==> src/rtl/sound_note_sequencer_if.sv <==
// Bus between the CPU-side note queue controls / tone generator side and the note sequencer.
interface sound_note_sequencer_if;
    logic [25:0] note_max_count;
    logic [15:0] note_duration_ms;
    logic        note_push;
    logic        stop;
    logic [25:0] max_count;
    logic        latch_max_count;
    logic        fifo_full;
    logic        fifo_empty;
    logic        push_dropped;
    logic        playing;
    logic        note_done;

    modport master (
        output note_max_count, note_duration_ms, note_push, stop,
        input  max_count, latch_max_count, fifo_full, fifo_empty, push_dropped, playing, note_done
    );

    modport slave (
        input  note_max_count, note_duration_ms, note_push, stop,
        output max_count, latch_max_count, fifo_full, fifo_empty, push_dropped, playing, note_done
    );
endinterface

==> src/rtl/sound_note_sequencer.sv <==
// Plays queued {max_count, duration_ms} notes back-to-back into the buzzer tone generator,
// latching silence when the queue drains or on stop.
module sound_note_sequencer #(
    parameter int CLK_HZ     = 50000000,
    parameter int FIFO_DEPTH = 8
) (
    input  logic                  clk,
    input  logic                  rst_async,
    sound_note_sequencer_if.slave bus
);
    localparam int T  = CLK_HZ / 1000;
    localparam int PW = (T > 1) ? $clog2(T) : 1;
    localparam int AW = $clog2(FIFO_DEPTH);
    localparam int CW = AW + 1;
    localparam logic [PW-1:0] PRESC_MAX = PW'(T - 1);

    typedef struct packed {
        logic [25:0] max_count;
        logic [15:0] duration_ms;
    } note_t;

    typedef enum logic [1:0] {IDLE, LOAD, PLAY, SILENCE} state_t;

    state_t        state_q, state_d;
    note_t         mem [FIFO_DEPTH];
    note_t         head;
    logic [AW-1:0] wr_ptr, rd_ptr;
    logic [CW-1:0] count, count_d;
    logic          full_q, empty_q;
    logic [15:0]   ms_cnt;
    logic [PW-1:0] presc;
    logic [25:0]   max_count_q;
    logic          latch_q, dropped_q;
    logic          pop, push_ok, note_last;

    assign head      = mem[rd_ptr];
    assign note_last = (state_q == PLAY) && (ms_cnt == 16'd1) && (presc == PRESC_MAX);

    always_ff @(posedge clk or posedge rst_async) begin
        if (rst_async) state_q <= IDLE;
        else           state_q <= state_d;
    end

    always_comb begin
        state_d = state_q;
        pop     = 1'b0;
        if (bus.stop) begin
            state_d = IDLE;
        end else begin
            case (state_q)
                IDLE: if (!empty_q) begin
                    pop     = 1'b1;
                    state_d = LOAD;
                end
                LOAD: state_d = PLAY;
                PLAY: if (note_last) begin
                    if (!empty_q) begin
                        pop     = 1'b1;
                        state_d = LOAD;
                    end else begin
                        state_d = SILENCE;
                    end
                end
                SILENCE: state_d = IDLE;
                default: state_d = IDLE;
            endcase
        end
    end

    // A full queue still accepts a push when the head is leaving in the same cycle.
    assign push_ok = bus.note_push && !bus.stop && (!full_q || pop);

    always_comb begin
        count_d = count;
        if (bus.stop)             count_d = '0;
        else if (push_ok && !pop) count_d = count + CW'(1);
        else if (!push_ok && pop) count_d = count - CW'(1);
    end

    always_ff @(posedge clk) begin
        if (push_ok) mem[wr_ptr] <= '{max_count: bus.note_max_count, duration_ms: bus.note_duration_ms};
    end

    always_ff @(posedge clk or posedge rst_async) begin
        if (rst_async) begin
            wr_ptr  <= '0;
            rd_ptr  <= '0;
            count   <= '0;
            full_q  <= 1'b0;
            empty_q <= 1'b1;
        end else begin
            count   <= count_d;
            full_q  <= (count_d == CW'(FIFO_DEPTH));
            empty_q <= (count_d == '0);
            if (bus.stop) begin
                wr_ptr <= '0;
                rd_ptr <= '0;
            end else begin
                if (push_ok) wr_ptr <= wr_ptr + AW'(1);
                if (pop)     rd_ptr <= rd_ptr + AW'(1);
            end
        end
    end

    // Counters are armed on the pop edge so LOAD is already cycle 0 of the note.
    always_ff @(posedge clk or posedge rst_async) begin
        if (rst_async) begin
            max_count_q <= '0;
            latch_q     <= 1'b0;
            dropped_q   <= 1'b0;
            ms_cnt      <= '0;
            presc       <= '0;
        end else begin
            latch_q   <= 1'b0;
            dropped_q <= bus.note_push && !push_ok;
            if (bus.stop) begin
                max_count_q <= '0;
                latch_q     <= 1'b1;
                ms_cnt      <= '0;
                presc       <= '0;
            end else if (pop) begin
                max_count_q <= head.max_count;
                latch_q     <= 1'b1;
                ms_cnt      <= (head.duration_ms == 16'd0) ? 16'd1 : head.duration_ms;
                presc       <= '0;
            end else if (note_last) begin
                max_count_q <= '0;
                latch_q     <= 1'b1;
            end else if (state_q == LOAD || state_q == PLAY) begin
                if (presc == PRESC_MAX) begin
                    presc  <= '0;
                    ms_cnt <= ms_cnt - 16'd1;
                end else begin
                    presc <= presc + PW'(1);
                end
            end
        end
    end

    assign bus.max_count       = max_count_q;
    assign bus.latch_max_count = latch_q;
    assign bus.fifo_full       = full_q;
    assign bus.fifo_empty      = empty_q;
    assign bus.push_dropped    = dropped_q;
    assign bus.playing         = (state_q == LOAD) || (state_q == PLAY);
    assign bus.note_done       = note_last && !bus.stop;
endmodule

==> src/flat_wrapper.sv <==
// flat-port wrapper written by rule: the top's interface ports become plain ports
module sound_note_sequencer_flat 
#(
    parameter int CLK_HZ     = 50000000,
    parameter int FIFO_DEPTH = 8
)
  (clk, rst_async, bus_note_max_count, bus_note_duration_ms, bus_note_push, bus_stop, bus_max_count, bus_latch_max_count, bus_fifo_full, bus_fifo_empty, bus_push_dropped, bus_playing, bus_note_done);
  sound_note_sequencer_if bus_i ();
  input  logic clk;
  input  logic rst_async;
  input wire logic [$bits(bus_i.note_max_count)-1:0] bus_note_max_count;
  input wire logic [$bits(bus_i.note_duration_ms)-1:0] bus_note_duration_ms;
  input wire logic [$bits(bus_i.note_push)-1:0] bus_note_push;
  input wire logic [$bits(bus_i.stop)-1:0] bus_stop;
  output wire logic [$bits(bus_i.max_count)-1:0] bus_max_count;
  output wire logic [$bits(bus_i.latch_max_count)-1:0] bus_latch_max_count;
  output wire logic [$bits(bus_i.fifo_full)-1:0] bus_fifo_full;
  output wire logic [$bits(bus_i.fifo_empty)-1:0] bus_fifo_empty;
  output wire logic [$bits(bus_i.push_dropped)-1:0] bus_push_dropped;
  output wire logic [$bits(bus_i.playing)-1:0] bus_playing;
  output wire logic [$bits(bus_i.note_done)-1:0] bus_note_done;
  assign bus_i.note_max_count = bus_note_max_count;
  assign bus_i.note_duration_ms = bus_note_duration_ms;
  assign bus_i.note_push = bus_note_push;
  assign bus_i.stop = bus_stop;
  assign bus_max_count = bus_i.max_count;
  assign bus_latch_max_count = bus_i.latch_max_count;
  assign bus_fifo_full = bus_i.fifo_full;
  assign bus_fifo_empty = bus_i.fifo_empty;
  assign bus_push_dropped = bus_i.push_dropped;
  assign bus_playing = bus_i.playing;
  assign bus_note_done = bus_i.note_done;
  sound_note_sequencer #(.CLK_HZ(CLK_HZ), .FIFO_DEPTH(FIFO_DEPTH)) u_core (.clk(clk), .rst_async(rst_async), .bus(bus_i));
endmodule
==> config.mk <==
export PLATFORM = ihp-sg13g2
export DESIGN_NAME = sound_note_sequencer_flat
export DESIGN_NICKNAME = d
export VERILOG_FILES = /design/src/rtl/sound_note_sequencer_if.sv /design/src/rtl/sound_note_sequencer.sv /design/src/flat_wrapper.sv
export SDC_FILE = /design/constraint.sdc
export NUM_CORES = 1
export LEC_CHECK = 0
export BUFFER_PORTS_ARGS = -buffer_cell sg13g2_buf_2
export CORE_UTILIZATION = 30
export DETAILED_ROUTE_END_ITERATION = 10
export GPL_ROUTABILITY_DRIVEN = 0
export RECOVER_POWER = 50
export SYNTH_ARGS = -nofsm -noshare
export SYNTH_HDL_FRONTEND = slang
export SYNTH_SLANG_ARGS = --single-unit
==> constraint.sdc <==
create_clock -name clk -period 3.36 [get_ports clk]
set_input_delay 0.336 -clock clk [delete_from_list [all_inputs] [get_ports clk]]
set_output_delay 0.336 -clock clk [all_outputs]
set_load 0.1 [all_outputs]
# == Yosys cells after proc, flatten, opt, wreduce, memory -nomap -nowiden ==
# Memory sizes are Yosys's and may differ from the RTL's.
# Cells that the tools add are included.
# op_classes
n_addsub,6
eq_ne,9
muxes,35
reduce_logical,25
# op_table
operator,n
2-to-1 mux 16 bit,11
2-to-1 mux 26 bit,3
adder 16 x 1 -> 16 bit (second input constant),1
== test 16 x 1 -> 1 bit (second input constant),1
== test 16 bit (second input constant),1
zero test 16 bit,1
subtractor 16 x 1 -> 16 bit (second input constant),1
2-to-1 mux 3 bit,4
2-to-1 mux 4 bit,3
nonzero test 3 bit,3
logical AND 1 bit,8
2-to-1 mux 1 bit,8
2-to-1 mux 2 bit,4
one-hot mux 2 bit (4 select lines),1
adder 3 x 1 -> 3 bit (second input constant),2
inequality test 3 x 2 -> 1 bit (second input constant),2
adder 4 x 1 -> 4 bit (second input constant),1
== test 2 bit (second input constant),2
== test 4 bit (second input constant),1
zero test 1 bit,4
zero test 4 bit,1
AND reduction 2 bit,2
nonzero test 2 bit,2
subtractor 4 x 1 -> 4 bit (second input constant),1
6 further kinds,7
# totals
reg_bits,74
ram_bits,336
in_bits,46
out_inout_bits,32
wordCells,87
n_memories,1
# memory_table
memory,depth,width,read_ports,rd_clocked_by_memory_dff,write_ports,line,source
u_core.mem,8,42,1,0,1,sound_note_sequencer.sv:25,note_t mem [FIFO_DEPTH];

# == Depth between registers and ports, before layout ==
# Gate-level depths: netlist of the first run.
# depth
word_depth,14
depth_mapped,14

# == Worst setup path before layout of the first run ==
# Ideal clock, no wire load.
# synth_path
path_kind,flip-flop to flip-flop
startpoint,"reg u_core.empty_q, in the netlist u_core.bus.fifo_empty"
endpoint,mem u_core.mem[2][10] (netlist bit)
arrival_ps,1628
required_time_ps,3238
slack_ps,1610
path_stages_with_launch,12
period_less_slack_ps,1750
cell_sequence,dfrbpq_1 -> buf_1 -> inv_1 -> a21oi_1 -> a22oi_1 -> buf_4 -> nand2b_1 -> buf_4 -> or4_1 -> buf_4 -> buf_8 -> mux2_1
# synth_via
elab_chain_len,8
# synth_rtl
item,line,source
start: declaration,sound_note_sequencer.sv:29,"logic full_q, empty_q;"
start signal: assignment,sound_note_sequencer.sv:94,empty_q <= (count_d == '0);
2-to-1 mux 1 bit (*),"sound_note_sequencer.sv:51, sound_note_sequencer.sv:57",
2-to-1 mux 1 bit,sound_note_sequencer.sv:56,PLAY: if (note_last) begin
one-hot mux 1 bit (2 select lines) (*),sound_note_sequencer.sv:50,case (state_q)
2-to-1 mux 1 bit (*),sound_note_sequencer.sv:47,if (bus.stop) begin
logical OR 1 bit (*),sound_note_sequencer.sv:71,assign push_ok = bus.note_push && !bus.stop && (!full_q || pop);
logical AND 1 bit (*),sound_note_sequencer.sv:71,
2-to-1 mux 1 bit (*),sound_note_sequencer.sv:81,"if (push_ok) mem[wr_ptr] <= '{max_count: bus.note_max_count, duration_ms: bus.note_duration_ms};"
2-to-1 mux 1 bit (implied by the code) (*),sound_note_sequencer.sv:81,
end: declaration,sound_note_sequencer.sv:25,
# Every way passes the cells marked *; elsewhere a longest branch is shown, timed or not.

# == Worst setup path after layout of the first run ==
# layout_path
startpoint,reg u_core.ms_cnt[4]
endpoint,mem u_core.mem[4][20] (netlist bit)
# layout_via
elab_chain_len,10
# layout_rtl
item,line,source
start: declaration,sound_note_sequencer.sv:30,logic [15:0] ms_cnt;
start signal: assignment,sound_note_sequencer.sv:124,ms_cnt <= (head.duration_ms == 16'd0) ? 16'd1 : head.duration_ms;
start signal: assignment,sound_note_sequencer.sv:132,ms_cnt <= ms_cnt - 16'd1;
== test 16 x 1 -> 1 bit,sound_note_sequencer.sv:37,assign note_last = (state_q == PLAY) && (ms_cnt == 16'd1) && (presc == PRESC_MAX);
logical AND 1 bit (2 in series),sound_note_sequencer.sv:37,
2-to-1 mux 1 bit,sound_note_sequencer.sv:56,
one-hot mux 1 bit (2 select lines),sound_note_sequencer.sv:50,
2-to-1 mux 1 bit,sound_note_sequencer.sv:47,
logical OR 1 bit,sound_note_sequencer.sv:71,
logical AND 1 bit,sound_note_sequencer.sv:71,
2-to-1 mux 1 bit,sound_note_sequencer.sv:81,
2-to-1 mux 1 bit (implied by the code),sound_note_sequencer.sv:81,
# Every way passes these cells.

==> flow_summary.yaml, run 1 <==
status:
  status: "complete, no violations"
grt:
  grt-busiest-layer: "Metal2"
  grtUsagemetal2: 0.128
  use_metal4: 0.000498
  grt_util_all_layers: 0.0560
  grt_pass1_vias: 12724
  use_metal3: 0.0982
  overflow: 0
  grt_pass1_wl_mm: 94.4
  grt_max_degree: 9
  antenna_found_initial: 2
placement:
  postPlaceCellArea_sq_um: 37700
  dp_hpwl_mm: 46.1
  portBuffers: 77
  post-place-cells: 1783
  pre_cts_ws_ns: 0.788
synthesis:
  synth_compound_area_frac: 0.0313
  ys_ff_latch: 410
  yosysSeqAreaShare: 0.569
  syn_inst: 1409
  synthSimpleGateAreaFrac: 0.0512
  synth_comb_area_leader: "multiplexers"
  syn_avg_cell_area_sq_um: 25.1
  synthMuxAreaShare: 0.286
  yosys_warnings: 1
  synth_area_sq_um: 35300
  ys_types: 36
  synthXorXnorAreaFrac: 0.00781
job:
  drv_cap: 0
cts:
  cts_setup_buffers: 0
  holdBufCountCts: 0
  numCtsBuffers: 61
  cts_resized: 0
  clock-sinks: 410
  cts_tree: "done"
  htree_levels: 3
  clock_latency_ns: 0.29
  path_clk_slew_ns: 0.03
  clock-root-buffer: "buf_16"
  clk_path_buf_depth: 3
routing:
  dr_total_vias: 11370
  drc_errors: 0
  viasPerCell: 6.15
  ant_nets: 0
  drt-total-wl_mm: 61.7
  avgRoutedWirePerCell_um: 33.4
  drt-initial-drc-count: 462
  drtPass1Iterations: 5
floorplan:
  die_h_um: 378
  pin_count: 78
  core-area_sq_um: 117000
  die_area_sq_um: 143000
  tap_cells: 0
  die_x_um: 378
  initial_core_util: 0.303
  num_rows: 90
layout:
  final_common_cell: "dfrbpq_1"
  drive_above_1_share: 0.0644
  diodes: 0
  design_area_sq_um: 40600
  layout.nets: 1892
  fillCellCount: 7097
  most-common-layout-cells: "410 x dfrbpq_1, 379 x mux2_1, 336 x tiehi"
  area_growth_pct: 14.9
  final_core_util: 0.348
  multi_input_comb_area_sq_um: 13300
  regArea_sq_um: 20100
  stdcell_count: 1849
timing:
  setup_tns_ns: 0
  skew_ns: 0.00799
  drv_fanout: 0
  max_slew.worst_pin.slew_ns: 0.681
  timing.final.ws_setup_ns: 0.693
  finalHoldViolations: 0
  slew_headroom: 0.728
  holdWs_ns: 0.244
  period_needed_ns: 2.67
  min_period_over_period: 0.794
  clock.fmax_ghz: 0.375
  maxSlewViolCount: 0
  final-setup-viol-count: 0
  rsz0062_at_grt: "false"
power_and_ir_drop:
  max-vdd-ir-drop_uv: 4250
  p_total_mw: 16.6
  leakage_nw: 5010
  pwr_density_cell_nw_per_um2: 408
worst_setup_path:
  required_ns: 3.52
  crit_type: "reg -> reg"
  worst_setup_path_end_kind: "register"
  slowest_delay_ns: 0.58
  path_common_cell: "buf_2"
  cp_max_fo: 8
  path_buf_inv: 2
  critPathSlowestCell: "nor3_1"
  cpLargestDelayFamily: "simple AND/OR/NAND/NOR gates"
  critPathArrivalTime_ns: 2.83
  reg2reg_slack_ns: 0.69
  start_kind: "register"
  worstPathCellList: "nor4_1 > and4_1 > and2_1 > a22oi_1 > nand2b_1 > nor3_1 > buf_2 > buf_2 > mux2_1"
worst_hold_path:
  hold_class: "in -> reg"
==> synthesized netlist by cell type <==
cell type / instances / area [sq um]
mux4_1: 84 / 3200
a221oi_1: 5 / 72.6
and4_1: 5 / 72.6
nor4_2: 3 / 65.3
nand2_1: 28 / 203
mux2_2: 1 / 20.0
nor3_1: 18 / 163
nor2b_1: 11 / 99.8
nor2_1: 47 / 341
tiehi: 1 / 7.26
a21oi_1: 33 / 299
inv_1: 42 / 229
nor3_2: 2 / 32.7
and3_1: 4 / 50.8
buf_8: 19 / 448
xor2_1: 8 / 116
buf_4: 20 / 290
xnor2_1: 11 / 160
or2_1: 7 / 63.5
nand3_1: 9 / 81.6
nor4_1: 11 / 120
a22oi_1: 28 / 304
nand2b_1: 11 / 99.8
a21oi_2: 1 / 14.5
buf_1: 96 / 697
dfrbpq_1: 410 / 20100
mux2_1: 379 / 6880
o21ai_1: 40 / 363
or3_1: 1 / 12.7
buf_2: 31 / 281
or4_1: 3 / 43.5
a21o_1: 4 / 50.8
nand3b_1: 3 / 38.1
and2_1: 22 / 200
nor2_2: 1 / 10.9
nand4_1: 10 / 109
==> tightest hold or removal path, stage by stage <==
cell,delay [ns]
buf_2,0.08
o21ai_1,0.05
inv_1,0.03
==> area by class of cell <==
class | count | area share
tie cells | 336 | 0.0601
flip-flops and latches | 410 | 0.495
inverters | 42 | 0.00563
repair buffers | 205 | 0.0390
clock buffers | 66 | 0.0738
multi-input cells | 790 | 0.327
==> final timing paths <==
kind                                   start                      end  depth (start not counted)
max                         u_core.ms_cnt[4]        u_core.mem[4][20]                          9
min                            bus_note_push  u_core.bus.push_dropped                          3
max reg2reg                 u_core.ms_cnt[4]        u_core.mem[4][20]                          9
min reg2reg                u_core.ms_cnt[11]        u_core.ms_cnt[11]                          2
max in group asynchronous          rst_async  u_core.bus.max_count[2]                          5
min in group asynchronous          rst_async          u_core.count[0]                          2
==> routing by layer <==
metal	wire, um	part of all wire	up-vias
Metal5	51	0.00083	-
Metal4	1000	0.016	8
Metal3	29900	0.48	171
Metal2	30800	0.50	5187
Metal1	-	-	6004
==> cells by family after synthesis <==
group / after synthesis
multiplexers: 464
flip-flops: 410
buffers and inverters: 208
AND/OR/NAND/NOR: 196
AO/OA/AOI/OAI: 111
XOR/XNOR: 19
other: 1
==> sequential cells by signal, indices dropped and copies added (netlist names) <==
name and cells:
u_core.count 4, u_core.bus.push_dropped 1, u_core.bus.fifo_full 1, u_core.rd_ptr 3
u_core.wr_ptr 3, u_core.ms_cnt 16, u_core.presc 16, u_core.bus.latch_max_count 1
u_core.state_q 2, u_core.bus.max_count 26, u_core.bus.fifo_empty 1, u_core.mem 336
==> where the power goes <==
part | switching [mW] | internal [mW] | total, mW
Sequential | 0.426 | 8.18 | 8.60
Combinational | 1.75 | 1.89 | 3.64
Clock | 1.46 | 2.85 | 4.31
Note: power is estimated with default switching activity, not from simulation.
==> run 2: changes to the inputs <==
- clock period: 3.36 -> 2.15 ns (I/O delays scaled with it)
==> run 2 against run 1 <==
Combinational power rose by 59%; die area did not move; wire length rose by 0.38%; global-route usage barely moved; sequential cell count did not move; sequential power rose by 56%; critical path type unchanged.
==> flow_summary.yaml, run 2 (same netlist as run 1, synthesis figures left out) <==
cts:
  clk_path_buf_depth: 3
  cts_tree: "done"
  clock-root-buffer: "buf_16"
  clock_latency_ns: 0.29
  clock-sinks: 410
  numCtsBuffers: 61
  htree_levels: 3
  path_clk_slew_ns: 0.03
power_and_ir_drop:
  p_int_mw: 20.3
  max-vdd-ir-drop_uv: 13300
  pwr_density_cell_nw_per_um2: 633
  p_sw_frac: 0.220
  leakage_nw: 4980
  combPwrFrac: 0.223
  seqPwrFrac: 0.518
  p_clk_frac: 0.259
  p_sw_mw: 5.70
layout:
  final_core_util: 0.352
  most-common-layout-cells: "410 x dfrbpq_1, 379 x mux2_1, 336 x tiehi"
  multi_input_comb_area_sq_um: 13300
  drive_above_1_share: 0.0966
  layout.nets: 1916
  regArea_sq_um: 20100
  fillCellCount: 7153
  final_common_cell: "dfrbpq_1"
  diodes: 0
  area_growth_pct: 16.2
  top_register: "u_core.mem"
  largest_register_ffs: 336
floorplan:
  num_rows: 90
  tap_cells: 0
  core-area_sq_um: 117000
  die_h_um: 378
  die_area_sq_um: 143000
  die_x_um: 378
  initial_core_util: 0.303
  pin_count: 78
worst_hold_path:
  hold_class: "in -> reg"
  min_from: "bus_note_push"
worst_setup_path:
  critPathLaunch: "u_core.ms_cnt[8]"
  worst_setup_path_end_kind: "register"
  cpLargestDelayFamily: "simple AND/OR/NAND/NOR gates"
  cp_max_fo: 7
  start_kind: "register"
  critPathSlowestCell: "nor4_1"
  crit_type: "reg -> reg"
  path_common_cell: "buf_4"
  critPathArrivalTime_ns: 2.19
  path_buf_inv: 3
  worstPathCellList: "nor4_1 > and4_1 > and2_1 > a22oi_1 > buf_4 > nand2b_1 > or4_1 > buf_4 > buf_2 > mux2_1"
  slowest_delay_ns: 0.28
  r2r-start: "u_core.ms_cnt[8]"
  required_ns: 2.31
grt:
  grt_util_all_layers: 0.0561
  grt_pass1_wl_mm: 94.1
  antenna_found_initial: 2
  overflow: 0
  grt_pass1_vias: 12633
  grt_max_degree: 9
timing:
  timing.final.ws_setup_ns: 0.125
  maxSlewViolCount: 0
  drv_fanout: 0
  skew_ns: 0.00689
  finalHoldViolations: 0
  period_needed_ns: 2.03
  slew_headroom: 0.803
  clock.fmax_ghz: 0.494
  max_slew.worst_pin.slew_ns: 0.494
  final-setup-viol-count: 0
  min_period_over_period: 0.942
status:
  status: "complete, no violations"
placement:
  pre_cts_ws_ns: 0.0603
  dp_hpwl_mm: 46.2
  portBuffers: 77
routing:
  drtPass1Iterations: 5
  dr_wl_metal4_um: 600
  drt-initial-drc-count: 452
  ant_nets: 0
  wl_metal2_mm: 31.9
  viasPerCell: 6.09
  dr_wl_metal3_mm: 29.4
  drc_errors: 0
  avgRoutedWirePerCell_um: 33.1
  dr_total_vias: 11408
  drt-total-wl_mm: 62.0
job:
  drv_cap: 0
-- run 2: cell count changes in the layout (fill, tap and decap cells not counted), sizes merged --
cell / delta
buf: +24
-- run 2: power by group through the flow --
stage	clock, mW	sequential (mW)	combinational [mW]
after floorplan	0	13.9	4.20
after global placement	0	13.5	5.82
after detailed placement	0	13.5	5.88
after CTS	6.80	13.5	5.91
after global routing	7.06	13.6	6.21
final	6.73	13.4	5.80
-- run 2: metrics by stage --
stage | TNS [ns] | power [mW] | instance area, sq um | cells | hold WS, ns
floorplan | 0 | 18.1 | 37800 | 1744 | 0.277
global placement | 0 | 19.3 | 38100 | 1804 | 0.294
detailed placement | 0 | 19.4 | 38100 | 1804 | 0.293
CTS | 0 | 26.2 | 41100 | 1870 | 0.0640
global route | -0.0440 | 26.8 | 41000 | 1873 | 0.0812
finish | 0 | 26.0 | 41000 | 1873 | 0.115
-- run 2: path summary, 6_finish.rpt --
path                                           endpoint  slack, ns  cells past startpoint
worst max-delay path                  u_core.mem[2][24]       0.12                     10
worst min-delay path            u_core.bus.push_dropped       0.11                      3
worst max register to register        u_core.mem[2][24]       0.12                     10
worst min register to register        u_core.ms_cnt[11]       0.29                      2
max in group asynchronous         u_core.bus.fifo_empty       1.04                      5
min in group asynchronous              u_core.presc[14]       0.33                      2
-- run 2: area by class of cell --
cell class / instances / area share
Sequential cell: 410 / 0.489
Multi-Input combinational cell: 790 / 0.324
Clock buffer: 66 / 0.0730
Tie cell: 336 / 0.0594
Timing Repair Buffer: 229 / 0.0489
Inverter: 42 / 0.00557
-- run 2: metal layers --
| layer | vias to the layer above | part of all wire | global-route usage |
|---|---|---|---|
| Metal1 | 6034 | - | - |
| Metal3 | 119 | 0.48 | 0.0976 |
| Metal4 | 6 | 0.0097 | 0 |
| Metal5 | - | 0.00089 | 0 |
| Metal2 | 5249 | 0.51 | 0.129 |
-- run 2: timing repair --
item	CTS	global route
hold buffers	0	0
resized for setup	0	1
setup buffers	0	3
setup endpoints to repair	0	229
-- run 2: worst min-delay path: cells and delay by family --
kind / cells / cell delay (ns)
AO/OA/AOI/OAI: 1 / 0.04
buffers and inverters: 2 / 0.11
